==> src/rtl/id_stage_pipe_pkg.sv <==
// id_stage_pipe_pkg: opcodes, aluop/branch/cc encodings, control field offsets and decoder
package id_stage_pipe_pkg;

    typedef enum logic [3:0] {
        OP_ADD, OP_PADDSB, OP_SUB, OP_AND, OP_NOR, OP_SLL, OP_SRL, OP_SRA,
        OP_LW, OP_SW, OP_LHB, OP_LLB, OP_B, OP_BR, OP_PCS, OP_HLT
    } opcode_e;

    typedef enum logic [1:0] {BR_NONE = 2'b00, BR_B = 2'b01, BR_BR = 2'b10} branch_e;

    typedef enum logic [2:0] {CC_NE, CC_EQ, CC_GT, CC_LT, CC_GE, CC_LE, CC_OV, CC_UN} cc_e;

    localparam logic [3:0] ALU_ADD  = 4'd0;
    localparam logic [3:0] ALU_LHB  = 4'd8;
    localparam logic [3:0] ALU_LLB  = 4'd9;
    localparam logic [3:0] ALU_PASS = 4'd10;

    localparam int CTRL_W        = 11;
    localparam int CTRL_REGWRITE = 10;
    localparam int CTRL_ALUSRC   = 9;
    localparam int CTRL_MEMEN    = 8;
    localparam int CTRL_MEMWR    = 7;
    localparam int CTRL_MEMTOREG = 6;
    localparam int CTRL_ALUSEXT  = 5;
    localparam int CTRL_PCREAD   = 4;
    localparam int CTRL_ALUOP    = 0;

    typedef struct packed {
        logic [CTRL_W-1:0] ctrl;
        branch_e           branch;
        logic              use1;
        logic              use2;
    } dec_t;

    // ctrl = {regwrite,alusrc,memenable,memwrite,memtoreg,alusext,pcread,aluop}
    function automatic dec_t decode(input opcode_e op);
        dec_t d;
        d = '0;
        case (op)
            OP_ADD, OP_PADDSB, OP_SUB, OP_AND, OP_NOR: begin
                d.ctrl = {7'b1000000, op}; d.use1 = 1'b1; d.use2 = 1'b1;
            end
            OP_SLL, OP_SRL, OP_SRA: begin d.ctrl = {7'b1100000, op}; d.use1 = 1'b1; end
            OP_LW:  begin d.ctrl = {7'b1110100, ALU_ADD}; d.use1 = 1'b1; end
            OP_SW:  begin d.ctrl = {7'b0111000, ALU_ADD}; d.use1 = 1'b1; d.use2 = 1'b1; end
            OP_LHB: begin d.ctrl = {7'b1100010, ALU_LHB}; d.use1 = 1'b1; end
            OP_LLB: begin d.ctrl = {7'b1100010, ALU_LLB}; d.use1 = 1'b1; end
            OP_B:   d.branch = BR_B;
            OP_BR:  begin d.branch = BR_BR; d.use1 = 1'b1; end
            OP_PCS: d.ctrl = {7'b1000001, ALU_PASS};
            default: d = '0;
        endcase
        return d;
    endfunction

    function automatic logic cc_true(input logic [2:0] cc, input logic [2:0] f);
        logic z, v, n;
        {z, v, n} = f;
        case (cc_e'(cc))
            CC_NE: return ~z;
            CC_EQ: return z;
            CC_GT: return ~z & ~n;
            CC_LT: return n;
            CC_GE: return z | ~n;
            CC_LE: return z | n;
            CC_OV: return v;
            default: return 1'b1;
        endcase
    endfunction

endpackage

==> src/rtl/id_stage_pipe_regfile_bypass.sv <==
// id_stage_pipe_regfile_bypass: 2R1W register file, write-first bypass, R0 hardwired to zero
module id_stage_pipe_regfile_bypass #(
    parameter int DATA_W = 16,
    parameter int NREG   = 16,
    parameter int REG_AW = 4
) (
    input  logic              clk,
    input  logic              rst,
    input  logic              we,
    input  logic [REG_AW-1:0] waddr,
    input  logic [DATA_W-1:0] wdata,
    input  logic [REG_AW-1:0] raddr1,
    input  logic [REG_AW-1:0] raddr2,
    output logic [DATA_W-1:0] rdata1,
    output logic [DATA_W-1:0] rdata2
);

    logic [DATA_W-1:0] mem [NREG];

    always_ff @(posedge clk or posedge rst)
        if (rst)
            for (int i = 0; i < NREG; i++) mem[i] <= '0;
        else if (we && waddr != '0)
            mem[waddr] <= wdata;

    assign rdata1 = raddr1 == '0 ? '0 : (we && waddr == raddr1) ? wdata : mem[raddr1];
    assign rdata2 = raddr2 == '0 ? '0 : (we && waddr == raddr2) ? wdata : mem[raddr2];

endmodule

==> src/rtl/id_stage_pipe.sv <==
// id_stage_pipe: decode, bypassed register read, branch resolve and hazard handling into ID/EX
module id_stage_pipe
    import id_stage_pipe_pkg::*;
#(
    parameter int DATA_W  = 16,
    parameter int NREG    = 16,
    parameter int REG_AW  = 4,
    parameter int INSTR_W = 16,
    parameter int CNT_W   = 16
) (
    input  logic               clk,
    input  logic               rst,
    input  logic               in_valid,
    output logic               in_ready,
    input  logic [INSTR_W-1:0] in_instr,
    input  logic [DATA_W-1:0]  in_pc,
    input  logic [2:0]         flags,
    input  logic               flags_busy,
    input  logic               wb_en,
    input  logic [REG_AW-1:0]  wb_reg,
    input  logic [DATA_W-1:0]  wb_data,
    input  logic               flush,
    output logic               out_valid,
    input  logic               out_ready,
    output logic [10:0]        out_ctrl,
    output logic [REG_AW-1:0]  out_src1,
    output logic [REG_AW-1:0]  out_src2,
    output logic [REG_AW-1:0]  out_dst,
    output logic [DATA_W-1:0]  out_data1,
    output logic [DATA_W-1:0]  out_data2,
    output logic [DATA_W-1:0]  out_imm,
    output logic [DATA_W-1:0]  out_pc,
    output logic               redirect_valid,
    output logic [DATA_W-1:0]  redirect_pc,
    output logic [CNT_W-1:0]   stall_count
);

    opcode_e           op;
    dec_t              dec;
    logic [REG_AW-1:0] rd, src1, src2;
    logic [DATA_W-1:0] rdata1, rdata2, imm, br_off;
    logic              ex_load, load_use, flag_stall, stall, load_en, fire;

    assign op   = opcode_e'(in_instr[15:12]);
    assign dec  = decode(op);
    assign rd   = in_instr[11:8];
    assign src1 = (op == OP_LHB || op == OP_LLB) ? rd : in_instr[7:4];
    assign src2 = op == OP_SW ? rd : in_instr[3:0];
    assign imm  = dec.ctrl[CTRL_ALUSEXT] ? {{(DATA_W-8){1'b0}}, in_instr[7:0]}
                                         : {{(DATA_W-4){in_instr[3]}}, in_instr[3:0]};

    id_stage_pipe_regfile_bypass #(.DATA_W(DATA_W), .NREG(NREG), .REG_AW(REG_AW)) u_rf (
        .clk(clk), .rst(rst), .we(wb_en), .waddr(wb_reg), .wdata(wb_data),
        .raddr1(src1), .raddr2(src2), .rdata1(rdata1), .rdata2(rdata2)
    );

    // A load in ID/EX cannot forward in time to a consumer still in ID
    assign ex_load    = out_valid & out_ctrl[CTRL_MEMEN] & ~out_ctrl[CTRL_MEMWR];
    assign load_use   = ex_load && out_dst != '0 &&
                        ((dec.use1 && src1 == out_dst) || (dec.use2 && src2 == out_dst));
    assign flag_stall = dec.branch != BR_NONE && flags_busy;
    assign stall      = load_use | flag_stall;
    assign load_en    = out_ready | ~out_valid;
    assign in_ready   = ~stall & load_en & ~flush;
    assign fire       = in_valid & in_ready;

    assign br_off         = {{(DATA_W-10){in_instr[8]}}, in_instr[8:0], 1'b0};
    assign redirect_pc    = dec.branch == BR_BR ? rdata1 : in_pc + br_off;
    assign redirect_valid = fire && dec.branch != BR_NONE && cc_true(in_instr[11:9], flags);

    always_ff @(posedge clk or posedge rst)
        if (rst) begin
            out_valid <= 1'b0;
            out_ctrl  <= '0;
            out_src1  <= '0;
            out_src2  <= '0;
            out_dst   <= '0;
            out_data1 <= '0;
            out_data2 <= '0;
            out_imm   <= '0;
            out_pc    <= '0;
        end else if (flush)
            out_valid <= 1'b0;
        else if (fire) begin
            out_valid <= 1'b1;
            out_ctrl  <= dec.ctrl;
            out_src1  <= src1;
            out_src2  <= src2;
            out_dst   <= rd;
            out_data1 <= rdata1;
            out_data2 <= rdata2;
            out_imm   <= imm;
            out_pc    <= in_pc;
        end else if (load_en)
            out_valid <= 1'b0;

    always_ff @(posedge clk or posedge rst)
        if (rst)
            stall_count <= '0;
        else if (in_valid && stall && !flush && !(&stall_count))
            stall_count <= stall_count + 1'b1;

endmodule

==> config.mk <==
export PLATFORM = ihp-sg13g2
export DESIGN_NAME = id_stage_pipe
export DESIGN_NICKNAME = d
export VERILOG_FILES = /design/src/rtl/id_stage_pipe_pkg.sv /design/src/rtl/id_stage_pipe_regfile_bypass.sv /design/src/rtl/id_stage_pipe.sv
export SDC_FILE = /design/constraint.sdc
export NUM_CORES = 1
export LEC_CHECK = 0
export BUFFER_PORTS_ARGS = -buffer_cell sg13g2_buf_2
export CORE_MARGIN = 24
export CORE_UTILIZATION = 54
export CTS_CLUSTER_DIAMETER = 120
export CTS_CLUSTER_SIZE = 4
export DETAILED_ROUTE_END_ITERATION = 12
export PLACE_DENSITY_LB_ADDON = 0.12
export SYNTH_ARGS = -nofsm -noshare
export SYNTH_HDL_FRONTEND = slang
export SYNTH_HIERARCHICAL = 1
export SYNTH_SLANG_ARGS = --single-unit
==> constraint.sdc <==
create_clock -name clk -period 5 [get_ports clk]
set_input_delay 0.75 -clock clk [delete_from_list [all_inputs] [get_ports clk]]
set_output_delay 0.75 -clock clk [all_outputs]
set_load 0.05 [all_outputs]
======== Word-level counts from Yosys, hierarchy flattened ========
Cells that the tools add are included.
operators by class
  add/subtract/negate cells ............... 2
  $lt $le $gt $ge ......................... 4
  equality and inequality tests ........... 25
  muxes and demuxes ....................... 25
  bitwise logic cells ..................... 19
  reductions and logical operators ........ 32
operators by type and width
  cell                                                                    count
  256-bit bitwise mux                                                     1
  16-bit 2-to-1 mux                                                       11
  16-bit binary-select mux with 4-bit select                              2
  11-bit one-hot mux with 7 select lines                                  1
  16-bit demux with 4-bit select                                          1
  4-bit equality test (second input constant)                             7
  16-bit by 1-bit adder with 16-bit output (second input constant)        1
  16-bit adder                                                            1
  4-bit by 3-bit equality test with 1-bit output (second input constant)  4
  4-bit equality test                                                     4
  16-bit AND reduction                                                    1
  5-bit >= comparator (second input constant)                             3
  4-bit inverter with 5-bit output                                        3
  1-bit logical AND                                                       14
  13-bit OR reduction                                                     1
  4-bit zero test                                                         3
  3-bit equality test (second input constant)                             3
  4-bit by 2-bit equality test with 1-bit output (second input constant)  2
  4-bit 2-to-1 mux                                                        2
  4-bit nonzero test                                                      2
  1-bit one-hot mux with 7 select lines                                   1
  1-bit bitwise AND                                                       6
  3-bit by 2-bit equality test with 1-bit output (second input constant)  2
  1-bit inverter                                                          6
  other kinds (16)                                                        25
word-level totals
  flip-flop bits (word level) ............. 360
  output and inout port bits .............. 122
  logic and storage cells ................. 133

======== Logic depth before layout (Yosys ltp) ========
Gate-level depths: netlist of the first run.
  depth in word-level cells ............... 14
  depth in mapped cells ................... 14

======== By module ========
Netlist of the first run, hierarchy kept.
by module, submodules not included
  module                        times used  cells an instance  area each (µm²)
  id_stage_pipe_regfile_bypass  1           1093               25778.6
  id_stage_pipe                 1           525                9852.0

======== Worst setup path after synthesis of the first run ========
Ideal clock, no wire load.
  path kind ............................... in2out
  from .................................... input in_instr[14]
  to ...................................... output redirect_pc[11]
  arrival time ............................ 2.656 ns
  data required time ...................... 4.250 ns
  path slack .............................. 1.594 ns
  cell stages on the path ................. 12
  buffers on the path ..................... 5
  path through ............................ buf_8 nand3b_1 buf_4 mux2_1 buf_16 buf_8 nor3_1 buf_4 a221oi_1 a21oi_1 nor3_1 nor4_1
between the ends
  longest elaborated chain between the ends .. 10
ends and longest elaborated chain
  what                                                    RTL line                            RTL
  start: declaration                                      id_stage_pipe.sv:15                 input logic [INSTR_W-1:0] in_instr,
  4-bit equality test                                     id_stage_pipe.sv:47                 assign src1 = (op == OP_LHB || op == OP_LLB) ? rd : in_instr[7:4];
  1-bit logical OR (*)                                    id_stage_pipe.sv:47
  4-bit 2-to-1 mux (*)                                    id_stage_pipe.sv:47
  via src1[2]                                             id_stage_pipe.sv:40                 logic [REG_AW-1:0] rd, src1, src2;
  4-bit inverter with 5-bit output (implied by the code)  id_stage_pipe_regfile_bypass.sv:26  assign rdata1 = raddr1 == '0 ? '0 : (we && waddr == raddr1) ? wdata : mem[raddr1];
  16-bit binary-select mux with 4-bit select              id_stage_pipe_regfile_bypass.sv:26
  16-bit 2-to-1 mux (implied by the code) (2 in series)   id_stage_pipe_regfile_bypass.sv:26
  16-bit 2-to-1 mux                                       id_stage_pipe_regfile_bypass.sv:26
  16-bit 2-to-1 mux (*)                                   id_stage_pipe_regfile_bypass.sv:26
  via rdata1[11]                                          id_stage_pipe.sv:41                 logic [DATA_W-1:0] rdata1, rdata2, imm, br_off;
  16-bit 2-to-1 mux (*)                                   id_stage_pipe.sv:68                 assign redirect_pc = dec.branch == BR_BR ? rdata1 : in_pc + br_off;
  end: declaration                                        id_stage_pipe.sv:34                 output logic [DATA_W-1:0] redirect_pc,
Mark *: on every way through the listed nets, which the timed path passes. The rest lies on a longest branch. The select of a mux whose other input is x is not followed.

======== Worst setup path in the final report of the first run ========
  from .................................... input in_instr[13]
  to ...................................... output redirect_pc[0]
The elaborated chain is that of the path after synthesis.

==> impl_metrics.ini, run 1 <==
[critical_path]
r2r_slack_ps = 2680
arrival_ps = 3310
path_class = in -> out
crit_path_top_delay_cell = nand3b_1
crit_chain = buf_2, nand3b_1, mux2_1, buf_1, buf_1, buf_1, mux4_1, nand2b_1, o21ai_1, a22oi_1, mux2_1, mux2_1, buf_2
crit_buf_inv = 5
endpoint_kind = primary output
critPathTopFamily = buffers and inverters
crit_fanout = 8
startpoint_type = input pin
cpPeakStageDelay_ps = 320
worstPathRequired_ps = 4250

[status]
failed_checks = fanout limit
status = finished with violations

[timing]
finalMaxSlewViolations = 0
post-route-min-period_ps = 4060
setup_violations = 0
hold_viol = 0
final.setup.tns_ps = 0
hold_slack_ps = 279
slew_headroom = 0.593
period_share = 0.811
clock_skew_ps = 5.88
max_slew.worst_pin.slew_ps = 1020
fmax_mhz = 247
drv_fanout = 1
rsz0062_at_grt = no

[clock_network]
cts_tree = done
cts_buffers = 102
clock_latency_ps = 410
cts_sinks = 337
clk_pin_slew_ps = 20
root_buffer = buf_8
post-cts-setup-buffers = 0
htreeDepth = 4
clock_path_buffers = 3
ctsResizeCount = 0
holdBufCountCts = 0

[pwr]
power_uw = 10800
ir_drop_v = 0.00329
leakagePower_uw = 1.84
p_per_area_mw_per_mm2 = 262

[drt]
drtIter0Drc = 848
wl_mm = 82.0
routed_via_density = 7.21
first_pass_iters = 7
num_vias = 14200
drt-wirelength-per-cell_um = 41.6
ant_nets = 0
drc_errors = 0

[finish]
diodes = 0
seqCellArea_mm2 = 0.0165
drive_gt1_frac = 0.177
nFillCells = 3007
final_common_cell = mux2_1
area_growth_pct = 16.0
final_cell_mix = 391 x mux2_1, 337 x dfrbpq_1, 231 x buf_1
final_util = 0.636
nNetsFinal = 2021
multi_input_area_mm2 = 0.0162
final_cells = 1970

[logic_synthesis]
synth_comb_area_leader = multiplexers
synth.avg_cell_area_um2 = 22.0
ys_types = 40
ys_seq_elements = 337
syn_inst = 1618
synthTopCellsByArea = dfrbpq_1 46%, mux2_1 20%, mux4_1 8.0%
synth_seq_area_share = 0.463
synth_fp_nets = 1680
netlist_area_mm2 = 0.0356
synth_top_area_share = 0.463
synthXorXnorAreaFrac = 0.0200
synthSimpleGateAreaFrac = 0.0884
synth-compound-area-share = 0.0654
yosysWarnings = 4
synthMuxAreaShare = 0.280
yosysTopAreaCell = dfrbpq_1

[floorplanning]
boundaryPins = 184
die_h_um = 305
core_mm2 = 0.0650
start_util = 0.548
tapCellCount = 0
die_area_mm2 = 0.0929
rows = 67
dieWidth_um = 305

[global_routing]
grt_max_degree = 17
use_metal3 = 0.187
gr-usage-metal2 = 0.273
first_global_vias = 14800
grt_busiest_layer = Metal2
metal4_usage = 0.00247
grt_pass1_wl_mm = 119
grt_usage = 0.113
grt_overflow = 0
antenna_found_initial = 0

[job]
drv_cap = 0

[place]
portBuffers = 183
placedCellCount = 1855
dp_hpwl_mm = 62.2
gp_congestion = 0.531

[hold_path]
hold_class = reg -> reg
[cell usage after synthesis, drive strengths merged]
cell,number
nor2,74
mux4,75
nand2b,31
a21o,11
mux2,393
nand3,30
and3,6
nor4,25
xnor2,23
o21ai,81
nor2b,34
nor3,40
xor2,26
nand4,8
and2,21
and4,1
a21oi,69
a221oi,40
buf,182
nand3b,6
a22oi,16
or4,2
or2,4
nand2,57
dfrbpq,337
inv,26
[cells by family (layout without fill, tap and decap cells)]
group | Yosys count | in the layout
flops | 337 | 337
xor+xnor | 49 | 49
mux | 468 | 468
compound gates | 217 | 217
buf+inv | 208 | 560
simple gates | 339 | 339
[worst paths after layout]
kind                              start  cells past startpoint              to
min in group asynchronous           rst                      2       out_pc[5]
max in group asynchronous           rst                      8   u_rf/mem[147]
setup reg to reg             out_dst[0]                     11       out_pc[9]
setup / recovery           in_instr[13]                     13  redirect_pc[0]
hold / removal              out_ctrl[3]                      2     out_ctrl[3]
hold reg to reg             out_ctrl[3]                      2     out_ctrl[3]
[report_power, final]
group          total, µW  switching (µW)  internal [µW]
combinational       1680             892            787
sequential          4740             310           4430
clock               4410            1150           3250
total              10800            2360           8470
[registers in the layout (all words and copies together), names as in the netlist]
| signal | cells |
|---|---|
| out_valid | 1 |
| out_ctrl | 11 |
| out_src1 | 4 |
| out_imm | 9 |
| out_dst | 4 |
| out_data1 | 16 |
| out_src2 | 4 |
| stall_count | 16 |
| out_pc | 16 |
| out_data2 | 16 |
| u_rf/mem | 240 |
[routing by layer]
| layer | routed length, µm | part of all wire |
|---|---|---|
| Metal2 | 41600 | 0.51 |
| Metal3 | 37600 | 0.46 |
| Metal4 | 2710 | 0.033 |
| Metal5 | 9 | 0.00011 |
[worst reg2reg max path, stage by stage (launching register included)]
cell and delay [ps]:
dfrbpq_1 250, nor4_1 90, nor3_1 170, nor2b_1 140, nand3b_1 100, or4_1 230
nand4_1 150, buf_1 180, buf_1 230, buf_1 240, buf_1 220, mux2_1 200
[metrics by stage]
step / area, µm² / setup WS, ps
after detailed placement: 36200 / 921
after floorplan: 35600 / 1590
after global routing: 41300 / 744
after CTS: 41300 / 918
after global placement: 36200 / 993
final: 41300 / 944
[final cells by class]
type | instances | area share
clock buffers | 113 | 0.123
flip-flops and latches | 337 | 0.399
repair buffers | 419 | 0.0819
multi-input cells | 1073 | 0.391
inverters | 26 | 0.00355
clock inverters | 2 | 0.000307
No activity file was read; power rests on OpenSTA's default activity.
==> inputs of run 2 (changes only) <==
--- a/config.mk
+++ b/config.mk
@@ -7,7 +7,7 @@
 export LEC_CHECK = 0
 export BUFFER_PORTS_ARGS = -buffer_cell sg13g2_buf_2
 export CORE_MARGIN = 24
-export CORE_UTILIZATION = 54
+export CORE_UTILIZATION = 55
 export CTS_CLUSTER_DIAMETER = 120
 export CTS_CLUSTER_SIZE = 4
 export DETAILED_ROUTE_END_ITERATION = 12
==> constraint.sdc (replaced) <==
create_clock -name clk -period 3.88 [get_ports clk]
set_input_delay 0.582 -clock clk [delete_from_list [all_inputs] [get_ports clk]]
set_output_delay 0.582 -clock clk [all_outputs]
set_load 0.05 [all_outputs]
==> run 2 against run 1 <==
The run still ends with fanout limit unresolved. Clock skew rose by 1.5 ps. Combinational power rose by 29%. First-iteration DRC count rose by 11%. Power rose by 29%. Largest cell class unchanged. Largest power group unchanged. Highest routed layer unchanged.
==> impl_metrics.ini, run 2 (synthesized netlist as in run 1, its figures left out) <==
[global_routing]
grt_usage = 0.115
use_metal3 = 0.199
metal4_usage = 0.00229
antenna_found_initial = 0
grt_max_degree = 17
grt_pass1_wl_mm = 121
grt_busiest_layer = Metal2
first_global_vias = 14900
gr-usage-metal2 = 0.264
grt_overflow = 0

[clock_network]
ctsResizeCount = 0
clock_path_buffers = 3
cts_buffers = 102
clock_latency_ps = 410
cts_tree = done
root_buffer = buf_8
htreeDepth = 4
clk_pin_slew_ps = 20
cts_sinks = 337
holdBufCountCts = 0
post-cts-setup-buffers = 0

[drt]
drc_errors = 0
drt-wirelength-per-cell_um = 41.5
wl_metal3_mm = 40.1
drtIter0Drc = 941
routed_via_density = 7.28
wl_metal4_mm = 2.44
ant_nets = 0
wl_metal2_mm = 39.7
first_pass_iters = 4
wl_mm = 82.2
num_vias = 14400

[place]
gp_congestion = 0.574
portBuffers = 183
dp_hpwl_mm = 62.9

[timing]
rsz0062_at_grt = no
post-route-min-period_ps = 3440
hold_viol = 0
period_share = 0.886
setup_violations = 0
clock_skew_ps = 7.38
hold_slack_ps = 281
fmax_mhz = 291
max_slew.worst_pin.slew_ps = 951
slew_headroom = 0.621
final.setup.tns_ps = 0
drv_fanout = 1
finalMaxSlewViolations = 0

[finish]
regMostFlops = u_rf/mem
diodes = 0
final_cell_mix = 391 x mux2_1, 337 x dfrbpq_1, 222 x buf_1
nNetsFinal = 2032
drive_gt1_frac = 0.186
final_common_cell = mux2_1
area_growth_pct = 16.5
largest_reg_flops = 240

[critical_path]
crit_path_top_delay_cell = a221oi_1
crit_chain = buf_2, nand3b_1, buf_1, o21ai_1, buf_8, buf_2, buf_1, mux4_1, mux2_1, a221oi_1, a21oi_1, mux2_1, buf_2
cp_common_cell = buf_2
crit_fanout = 8
crit_buf_inv = 6
path_class = in -> out
r2r_slack_ps = 1700
path_depth = 13
worstPathRequired_ps = 3300
r2r_start = out_dst[2]
endpoint_kind = primary output
r2r_cells = 10
arrival_ps = 2860
startpoint_type = input pin
critPathTopFamily = buffers and inverters
reg2reg_to = out_data1[13]
cpPeakStageDelay_ps = 260

[status]
status = finished with violations
failed_checks = fanout limit

[floorplanning]
boundaryPins = 184
core_mm2 = 0.0635
rows = 66
die_h_um = 303
start_util = 0.561
dieWidth_um = 303
die_area_mm2 = 0.0915
tapCellCount = 0

[hold_path]
min-delay-start = out_pc[10]
holdPathEnd = out_pc[10]
hold_class = reg -> reg
holdPathStages = 2

[job]
drv_cap = 0

[pwr]
leakagePower_uw = 1.75
p_per_area_mw_per_mm2 = 336
ir_drop_v = 0.00991
## run 2: final cells by class
| cell class | instances | area, µm² |
|---|---|---|
| timing repair buffer | 430 | 3560 |
| inverter | 26 | 147 |
| sequential | 337 | 16500 |
| clock buffer | 113 | 5100 |
| clock inverter | 2 | 12.7 |
| multi-input combinational | 1073 | 16200 |
| fill | 2790 | 22000 |
## run 2: power by group
| group | total, µW | internal [µW] | switching [µW] |
|---|---|---|---|
| combinational | 2170 | 1020 | 1150 |
| clock | 5670 | 4190 | 1480 |
| sequential | 6120 | 5710 | 417 |
## run 2: layer usage
layer   share of wire  up-vias
Metal1              -     6940
Metal2           0.48     7110
Metal3           0.49      378
Metal4          0.030        2
Metal5       0.000036        -
## run 2: how the worst max path moves through the flow
stage	start	end	slack, ps
2_1_floorplan	in_instr[14]	redirect_pc[11]	810
3_3_place_gp	in_instr[13]	redirect_pc[8]	490
3_5_place_dp	in_instr[13]	redirect_pc[5]	480
4_1_cts	in_instr[13]	redirect_pc[2]	450
5_1_grt	in_instr[13]	redirect_pc[5]	240
6_report	in_instr[13]	redirect_pc[8]	440
## run 2: worst register-to-register path, delay by kind of cell, from the launching register on
| kind | cells | stage delay, ps |
|---|---|---|
| and+or+nand+nor | 6 | 880 |
| buffers and inverters | 3 | 660 |
| DFF | 1 | 290 |
| muxes | 1 | 220 |
## run 2: per-stage QoR
step                instance area [µm²]   util  total power (µW)  std cells  setup WS [ps]
floorplan                         35600      -              7680       1618            810
global placement                  36400  0.573              8250       1866            490
detailed placement                36400  0.573              8290       1866            484
CTS                               41500  0.654             14000       1981            446
global route                      41500  0.654             14300       1981            237
finish                            41500  0.654             14000       1981            443
==> inputs of run 3 (changes only) <==
--- a/config.mk
+++ b/config.mk
@@ -7,7 +7,7 @@
 export LEC_CHECK = 0
 export BUFFER_PORTS_ARGS = -buffer_cell sg13g2_buf_2
 export CORE_MARGIN = 24
-export CORE_UTILIZATION = 55
+export CORE_UTILIZATION = 30
 export CTS_CLUSTER_DIAMETER = 120
 export CTS_CLUSTER_SIZE = 4
 export DETAILED_ROUTE_END_ITERATION = 12
==> run 3 against run 2 <==
The run still ends with fanout limit unresolved. Sequential power hardly changed. Core utilization decreased by 30 points. Final cell count is 0.50% higher. Global-route usage fell by 3.5 points. Maximum frequency is 1.1% lower. Die area rose by 68%. Cell area up 0.17%. Clock power rose by 1%. Register-to-register slack worse by 80 ps. Non-clock buffer count grew 10. Routed wire length grew 17%. Critical path type unchanged. Critical endpoint is now redirect_pc[0]. Largest cell class unchanged.
==> impl_metrics.ini, run 3 (synthesized netlist as in run 1, its figures left out) <==
[drt]
num_vias = 14200
wl_mm = 95.8
wl_metal3_mm = 45.5
routed_via_density = 7.12
ant_nets = 0
wl_metal2_mm = 49.3
wl_metal4_um = 972
drc_errors = 0
drt-wirelength-per-cell_um = 48.1
first_pass_iters = 4
drtIter0Drc = 701

[timing]
setup_violations = 0
drv_fanout = 1
post-route-min-period_ps = 3480
clock_skew_ps = 8.94
timing.final.ws_setup_ps = 404
rsz0062_at_grt = no
fmax_mhz = 288
hold_slack_ps = 282
hold_viol = 0
finalMaxSlewViolations = 0
period_share = 0.896
slew_headroom = 0.638
final.setup.tns_ps = 0
max_slew.worst_pin.slew_ps = 907

[global_routing]
grt_pass1_wl_mm = 135
grt_overflow = 0
first_global_vias = 15200
antenna_found_initial = 0
grt_max_degree = 17
grt_usage = 0.0796

[place]
dp_hpwl_mm = 73.6
pre_cts_ws_ps = 388
gp_congestion = 0.554
placedCellCount = 1876
portBuffers = 183

[finish]
drive_gt1_frac = 0.186
final_common_cell = mux2_1
largest_reg_flops = 240
regMostFlops = u_rf/mem
diodes = 0
area_growth_pct = 16.7
nNetsFinal = 2042
nFillCells = 7254
final_cell_mix = 391 x mux2_1, 337 x dfrbpq_1, 231 x buf_1
final_cells = 1991

[clock_network]
ctsResizeCount = 0
clock_latency_ps = 330
cts_sinks = 337
post-cts-setup-buffers = 0
clk_pin_slew_ps = 20
clock_path_buffers = 3
cts_buffers = 102
holdBufCountCts = 0
cts_tree = done
htreeDepth = 4
root_buffer = buf_16

[critical_path]
worstPathRequired_ps = 3300
reg2reg_to = out_data1[11]
arrival_ps = 2890
crit_fanout = 8
r2r_slack_ps = 1620
path_class = in -> out
r2r_cells = 10
endpoint_kind = primary output
r2r_start = out_dst[0]
startpoint_type = input pin

[floorplanning]
dieWidth_um = 393
boundaryPins = 184
die_area_mm2 = 0.154
core_mm2 = 0.117
die_h_um = 393
tapCellCount = 0
rows = 90
start_util = 0.304

[hold_path]
min-delay-start = stall_count[12]
holdPathStages = 1
holdPathEnd = stall_count[12]
hold_class = reg -> reg

[pwr]
p_per_area_mw_per_mm2 = 337
leakagePower_uw = 5.04
ir_drop_v = 0.00602

[status]
status = finished with violations
failed_checks = fanout limit

[job]
drv_cap = 0
[run 3: cell count changes in the layout (fill, tap and decap cells not counted)]
cell | previous run | this run
buf_1 | 222 | 231
buf_16 | 112 | 113
buf_2 | 202 | 204
buf_4 | 3 | 4
buf_8 | 4 | 1
[run 3: how the worst max path moves through the flow]
stage | startpoint | to | slack, ps | cells past startpoint
final | in_instr[14] | redirect_pc[0] | 400 | 11
after global routing | in_instr[13] | redirect_pc[1] | 180 | 13
after CTS | in_instr[14] | redirect_pc[1] | 380 | 12
after detailed placement | in_instr[14] | redirect_pc[1] | 390 | 12
after global placement | in_instr[14] | redirect_pc[3] | 400 | 12
after floorplan | in_instr[14] | redirect_pc[11] | 810 | 12
[run 3: per-layer routing]
metal / vias to the layer above / share of wire / global-route usage
Metal1: 6988 / - / -
Metal2: 7010 / 0.51 / 0.187
Metal3: 179 / 0.47 / 0.136
Metal4: 0 / 0.010 / 0
Metal5: - / 0 / 0
[run 3: final cells by class]
cell class / instances / area [µm²] / area share
clock inverters: 2 / 12.7 / 0.000305
repair buffers: 440 / 3610 / 0.0868
inverters: 26 / 147 / 0.00353
clock buffers: 113 / 5130 / 0.123
multi-input cells: 1073 / 16200 / 0.389
flip-flops and latches: 337 / 16500 / 0.397
[run 3: stage by stage]
stage / utilization / cell area, µm² / total power [µW]
after floorplan: - / 35600 / 7680
after global placement: 0.311 / 36400 / 8350
after detailed placement: 0.311 / 36400 / 8340
after CTS: 0.355 / 41600 / 14100
after global routing: 0.355 / 41600 / 14500
final: 0.355 / 41600 / 14000
[run 3: power breakdown]
group | internal, µW | switching [µW]
sequential | 5710 | 400
clock | 4210 | 1520
combinational | 1020 | 1170
[run 3: critical path: stages]
cell,delay (ps)
buf_2,70
nand3b_1,250
mux2_1,380
buf_2,300
buf_1,280
mux2_1,220
a221oi_1,160
a22oi_1,150
mux2_1,230
mux2_1,140
buf_2,140
